===== src/rtl/ql_mult_acc_pkg.sv =====
// Shared types and constants for the QLAL4S3 multiply-accumulate wrapper.
package ql_mult_acc_pkg;

  localparam int ACC_WIDTH_DEF = 80;
  localparam int CNT_WIDTH_DEF = 16;

  typedef enum logic [1:0] {
    IDLE,
    ACCUM,
    DRAIN,
    HOLD
  } state_t;

  localparam logic [1:0] VM_NONE = 2'b00;
  localparam logic [1:0] VM_32   = 2'b01;
  localparam logic [1:0] VM_DUAL = 2'b11;

endpackage


===== src/rtl/ql_acc_add.sv =====
// Signed W-bit adder with optional clamp to the signed range on overflow.
module ql_acc_add #(
  parameter int W      = 40,
  parameter bit SAT_EN = 1'b0
) (
  input  logic [W-1:0] a,
  input  logic [W-1:0] b,
  output logic [W-1:0] sum,
  output logic         ovf
);

  logic [W-1:0] raw;
  logic         overflow;

  always_comb begin
    // NOTE: every output gets a value before any conditional, so no latch is inferred.
    raw      = a + b;
    overflow = (a[W-1] == b[W-1]) && (raw[W-1] != a[W-1]);
    sum      = raw;
    ovf      = 1'b0;
    if (SAT_EN && overflow) begin
      // Both operands share a sign on overflow; clamp toward that sign.
      sum = a[W-1] ? {1'b1, {(W-1){1'b0}}} : {1'b0, {(W-1){1'b1}}};
      ovf = 1'b1;
    end
  end

endmodule


===== src/rtl/ql_mult_acc_seq.sv =====
// Stream front/back end for the QLAL4S3 hard multiplier: one 32x32 or two 16x16 MAC lanes.
// Define QL_MULT_ACC_SAT_EN to saturate the accumulator lanes instead of wrapping.
module ql_mult_acc_seq
  import ql_mult_acc_pkg::*;
#(
  parameter int ACC_WIDTH = ACC_WIDTH_DEF,
  parameter int CNT_WIDTH = CNT_WIDTH_DEF
) (
  input  logic                 clk,
  input  logic                 rst_n,
  input  logic                 in_valid,
  output logic                 in_ready,
  input  logic [31:0]          in_a,
  input  logic [31:0]          in_b,
  input  logic                 in_last,
  input  logic                 in_mode32,
  output logic                 out_valid,
  input  logic                 out_ready,
  output logic [ACC_WIDTH-1:0] out_acc,
  output logic [CNT_WIDTH-1:0] out_count,
  output logic                 out_sat,
  output logic [31:0]          Amult,
  output logic [31:0]          Bmult,
  output logic [1:0]           Valid_mult,
  output logic                 sel_mul_32x32,
  input  logic [63:0]          Cmult
);

  localparam int HW = ACC_WIDTH / 2;
`ifdef QL_MULT_ACC_SAT_EN
  localparam bit SAT_EN = 1'b1;
`else
  localparam bit SAT_EN = 1'b0;
`endif

  state_t               state;
  logic                 mode_q;
  logic [63:0]          prod_q;
  logic                 prod_vld;
  logic [ACC_WIDTH-1:0] acc_q;

  logic hs_in, first_beat, beat_mode;
  assign hs_in      = in_valid && in_ready;
  assign first_beat = hs_in && (state == IDLE);
  // The frame mode is only taken from the bus on the first beat.
  assign beat_mode  = (state == IDLE) ? in_mode32 : mode_q;

  always_ff @(posedge clk or negedge rst_n) begin
    // NOTE: sequential state uses non-blocking assignments so every register sees pre-edge values.
    if (!rst_n) begin
      state     <= IDLE;
      in_ready  <= 1'b0;
      out_valid <= 1'b0;
    end else begin
      case (state)
        IDLE: begin
          in_ready <= 1'b1;
          if (hs_in) begin
            if (in_last) begin
              state    <= DRAIN;
              in_ready <= 1'b0;
            end else begin
              state <= ACCUM;
            end
          end
        end
        ACCUM: begin
          if (hs_in && in_last) begin
            state    <= DRAIN;
            in_ready <= 1'b0;
          end
        end
        DRAIN: begin
          // Leave once neither pipeline stage holds a product still to be added.
          if ((Valid_mult == VM_NONE) && !prod_vld) begin
            state     <= HOLD;
            out_valid <= 1'b1;
          end
        end
        HOLD: begin
          if (out_ready) begin
            state     <= IDLE;
            out_valid <= 1'b0;
            in_ready  <= 1'b1;
          end
        end
      endcase
    end
  end

  always_ff @(posedge clk or negedge rst_n) begin
    if (!rst_n) begin
      Amult      <= '0;
      Bmult      <= '0;
      Valid_mult <= VM_NONE;
      mode_q     <= 1'b0;
    end else begin
      Valid_mult <= VM_NONE;
      if (hs_in) begin
        Amult      <= in_a;
        Bmult      <= in_b;
        Valid_mult <= beat_mode ? VM_32 : VM_DUAL;
        if (state == IDLE) mode_q <= in_mode32;
      end
    end
  end

  assign sel_mul_32x32 = mode_q;

  always_ff @(posedge clk or negedge rst_n) begin
    if (!rst_n) begin
      prod_q   <= '0;
      prod_vld <= 1'b0;
    end else begin
      prod_vld <= (Valid_mult != VM_NONE);
      if (Valid_mult != VM_NONE) prod_q <= Cmult;
    end
  end

  logic [ACC_WIDTH-1:0] prod_full, sum_full;
  logic [HW-1:0]        prod_l0, prod_l1, sum_l0, sum_l1;
  logic                 ovf_full, ovf_l0, ovf_l1;

  assign prod_full = ACC_WIDTH'($signed(prod_q));
  assign prod_l0   = HW'($signed(prod_q[31:0]));
  assign prod_l1   = HW'($signed(prod_q[63:32]));

  ql_acc_add #(.W(ACC_WIDTH), .SAT_EN(SAT_EN)) u_add_full (
    .a(acc_q), .b(prod_full), .sum(sum_full), .ovf(ovf_full)
  );
  ql_acc_add #(.W(HW), .SAT_EN(SAT_EN)) u_add_l0 (
    .a(acc_q[HW-1:0]), .b(prod_l0), .sum(sum_l0), .ovf(ovf_l0)
  );
  ql_acc_add #(.W(HW), .SAT_EN(SAT_EN)) u_add_l1 (
    .a(acc_q[ACC_WIDTH-1:HW]), .b(prod_l1), .sum(sum_l1), .ovf(ovf_l1)
  );

  always_ff @(posedge clk or negedge rst_n) begin
    if (!rst_n) begin
      acc_q     <= '0;
      out_count <= '0;
      out_sat   <= 1'b0;
    end else if (first_beat) begin
      acc_q     <= '0;
      out_count <= CNT_WIDTH'(1);
      out_sat   <= 1'b0;
    end else begin
      if (hs_in && (out_count != '1)) out_count <= out_count + CNT_WIDTH'(1);
      if (prod_vld) begin
        acc_q   <= mode_q ? sum_full : {sum_l1, sum_l0};
        out_sat <= out_sat | (mode_q ? ovf_full : (ovf_l0 | ovf_l1));
      end
    end
  end

  // The accumulator only changes while a frame is in flight, so it is stable in HOLD.
  assign out_acc = acc_q;

endmodule

===== config.mk =====
export PLATFORM = asap7
export DESIGN_NAME = ql_mult_acc_seq
export DESIGN_NICKNAME = d
export VERILOG_FILES = /design/src/rtl/ql_mult_acc_pkg.sv /design/src/rtl/ql_acc_add.sv /design/src/rtl/ql_mult_acc_seq.sv
export SDC_FILE = /design/constraint.sdc
export NUM_CORES = 1
export LEC_CHECK = 0
export CAP_MARGIN = 20
export CORE_UTILIZATION = 50
export CORNER = WC
export CTS_BUF_LIST = BUFx16f_ASAP7_75t_R
export DETAILED_ROUTE_END_ITERATION = 12
export DONT_BUFFER_PORTS = 1
export PLACE_DENSITY_LB_ADDON = 0.2
export RECOVER_POWER = 100
export SLEW_MARGIN = 40
export SYNTH_ARGS = -nofsm -noshare
export SYNTH_HDL_FRONTEND = slang
export SYNTH_HIERARCHICAL = 1
export SYNTH_MINIMUM_KEEP_SIZE = 0
export SYNTH_SLANG_ARGS = --single-unit

===== constraint.sdc =====
# times in ps, capacitances in fF
create_clock -name clk -period 1336 [get_ports clk]
set_input_delay 267.2 -clock clk [delete_from_list [all_inputs] [get_ports clk]]
set_output_delay 267.2 -clock clk [all_outputs]
set_load 2 [all_outputs]

==> results.py <==
metrics = {
    "floorplanning": {
        "pin_count": 300,
        "dieArea_um2": 816,
        "dieWidth_um": 28.6,
        "dieHeight_um": 28.6,
        "rows": 98,
        "core_area_um2": 702,
        "start_util_pct": 50.3,
    },
    "clock_tree": {
        "clock_sinks": 233,
        "clk_pin_slew_ps": 22,
        "cts_tree": "built",
        "postCtsSetupBuffers": 0,
        "post_cts_resized": 0,
        "ctsHoldBuffers": 0,
        "clock_latency_ps": 102,
        "cts_buffers": 17,
        "cts_buffer_depth": 3,
        "htreeDepth": 1,
        "cts_root_buf": "BUFx16f",
    },
    "final_layout": {
        "nets": 3144,
        "antenna_cells": 0,
        "area_growth_pct": 4.44,
        "regArea_um2": 88.3,
        "final_cell_mix": "AO21x1 (455), AND2x2 (429), INVx1 (265)",
        "multi_input_area_um2": 240,
        "layout_commonest_cell": "AO21x1",
        "n_fill_cell": 3841,
        "fin_util_pct": 52.5,
        "drive_above_1_share_pct": 39.9,
    },
    "critical_path": {
        "endpoint_kind": "register",
        "worst-setup-path-type": "register to register",
        "critPathArrivalTime_ps": 936,
        "cp_data_required_time_ps": 1404,
        "cp_max_fo": 11,
        "r2r_setup_slack_ps": 468,
        "critPathLaunchType": "register",
    },
    "synth": {
        "netlist_instances": 2889,
        "synth_warnings": 35,
        "synth_flop_cell": "DFFASRHQNx1",
        "async_reset_ff_share_pct": 100,
        "ys_ff_latch": 233,
        "syn_area_per_cell_um2": 0.122,
        "syn_area_um2": 353,
        "ys_seq_area_share_pct": 25.0,
        "ys_types": 48,
    },
    "timing": {
        "min_period_ps": 868,
        "hold_viol": 0,
        "finClkSkew_ps": 10.5,
        "fin_crit_sh_pct": 65.0,
        "drv_slew": 306,
        "setup_viol": 0,
        "setup_tns_ps": 0,
        "setup_ws_ps": 468,
        "slew_headroom_pct": -63.8,
        "timing.fmax_ghz": 1.15,
        "rsz0062_at_grt": "false",
        "tightest_slew_ps": 524,
    },
    "global_routing": {
        "grt_pass1_vias": 23500,
        "grt_pass1_wl_mm": 13.3,
        "track_usage_pct": 12.5,
        "grt_overflow_total": 0,
        "grt_start_max_net_pins": 115,
    },
    "placed_design": {
        "dp_hpwl_mm": 6.96,
        "numPortBuffers": 0,
        "gp_congestion": 0.608,
        "preCtsSetupSlack_ps": 557,
    },
    "job": {
        "maxCapViolCount": 0,
    },
    "route": {
        "drc": 0,
        "post_drt_wl_per_cell_um": 2.71,
        "drtIter0Drc": 700,
        "vias": 26700,
        "dr.pass1.iters": 6,
        "avgViaCountPerCell": 8.18,
        "ant_nets": 0,
        "drt-total-wl_mm": 8.83,
    },
    "hold_path": {
        "hold_class": "register to register",
    },
    "run_status": {
        "status": "finished, violations left",
        "violations": "max-slew violations",
    },
}
synth_stat cells (all sizes together) (63+ instances only):
cell	instances	area share, %
DFFASRHQN	233	25
MAJ	175	6.5
AND3	179	4.5
XOR2	238	11
OA211	103	3.4
AND2	429	11
BUF	173	3.7
OA21	63	1.8
AO21	455	11
NAND2	112	2.8
NOR2	101	2.5
INV	266	3.3
XNOR2	68	3.1
registers in the layout (all words and copies together), names as in the netlist:
register / cells
Amult: 32
Bmult: 32
Valid_mult: 2
in_ready: 1
out_acc: 80
out_count: 16
out_sat: 1
out_valid: 1
prod_q: 64
prod_vld: 1
sel_mul_32x32: 1
state: 2
metrics by stage:
stage | cells | instance area [µm²] | hold WS (ps)
final | 3261 | 369 | 91.4
after global routing | 3261 | 369 | 97.0
after CTS | 3253 | 369 | 93.2
after detailed placement | 3226 | 362 | 93.4
after global placement | 3209 | 359 | 90.2
after floorplan | 3121 | 363 | 86.7
routing by layer:
metal	wire length, µm	global-route usage [%]	vias up
M1	-	-	9777
M2	3380	29.3	15000
M3	4250	25.3	1637
M4	956	4.22	257
M5	251	2.14	4
M6	0	0	2
M7	0	0	-
kinds of logic after synthesis:
logic type	synth area share, %
AND/OR/NAND/NOR	24.2
other	0.0496
adder cells (fa/ha/maj)	6.68
XOR/XNOR	13.9
flip-flops	25.0
AO/OA/AOI/OAI	23.1
buffers and inverters	7.00
path summary, 6_finish.rpt:
path,start,cells past startpoint,endpoint
setup / recovery,prod_q[31],14,out_acc[77]
min in group asynchronous,rst_n,0,prod_q[44]
max in group asynchronous,rst_n,3,prod_q[24]
setup reg to reg,prod_q[31],14,out_acc[77]
hold reg to reg,out_count[8],1,out_count[8]
hold / removal,out_count[8],1,out_count[8]
critical path: stages, from the launching register on:
cell	delay, ps
DFFASRHQNx1	96
INVx1	78
BUFx2	90
BUFx2	70
XOR2x2	52
AND4x1	63
AND3x1	47
AND2x2	31
OA31x2	45
OA211x2	59
AO211x2	57
AO21x1	37
XOR2x1	36
AO21x1	31
OA211x2	36
cell type report:
cell class / count / share of cell area (%)
clock buffer: 17 / 1.48
clock inverter: 10 / 0.289
inverter: 266 / 3.18
multi-input combinational: 2213 / 65.0
sequential: 233 / 24.0
tap: 246 / 1.95
tie: 236 / 2.80
timing repair buffer: 40 / 1.34
Power is left out: the tool's default activity adds up to more than one toggle a clock period on the data nets, which glitch-free logic cannot reach.
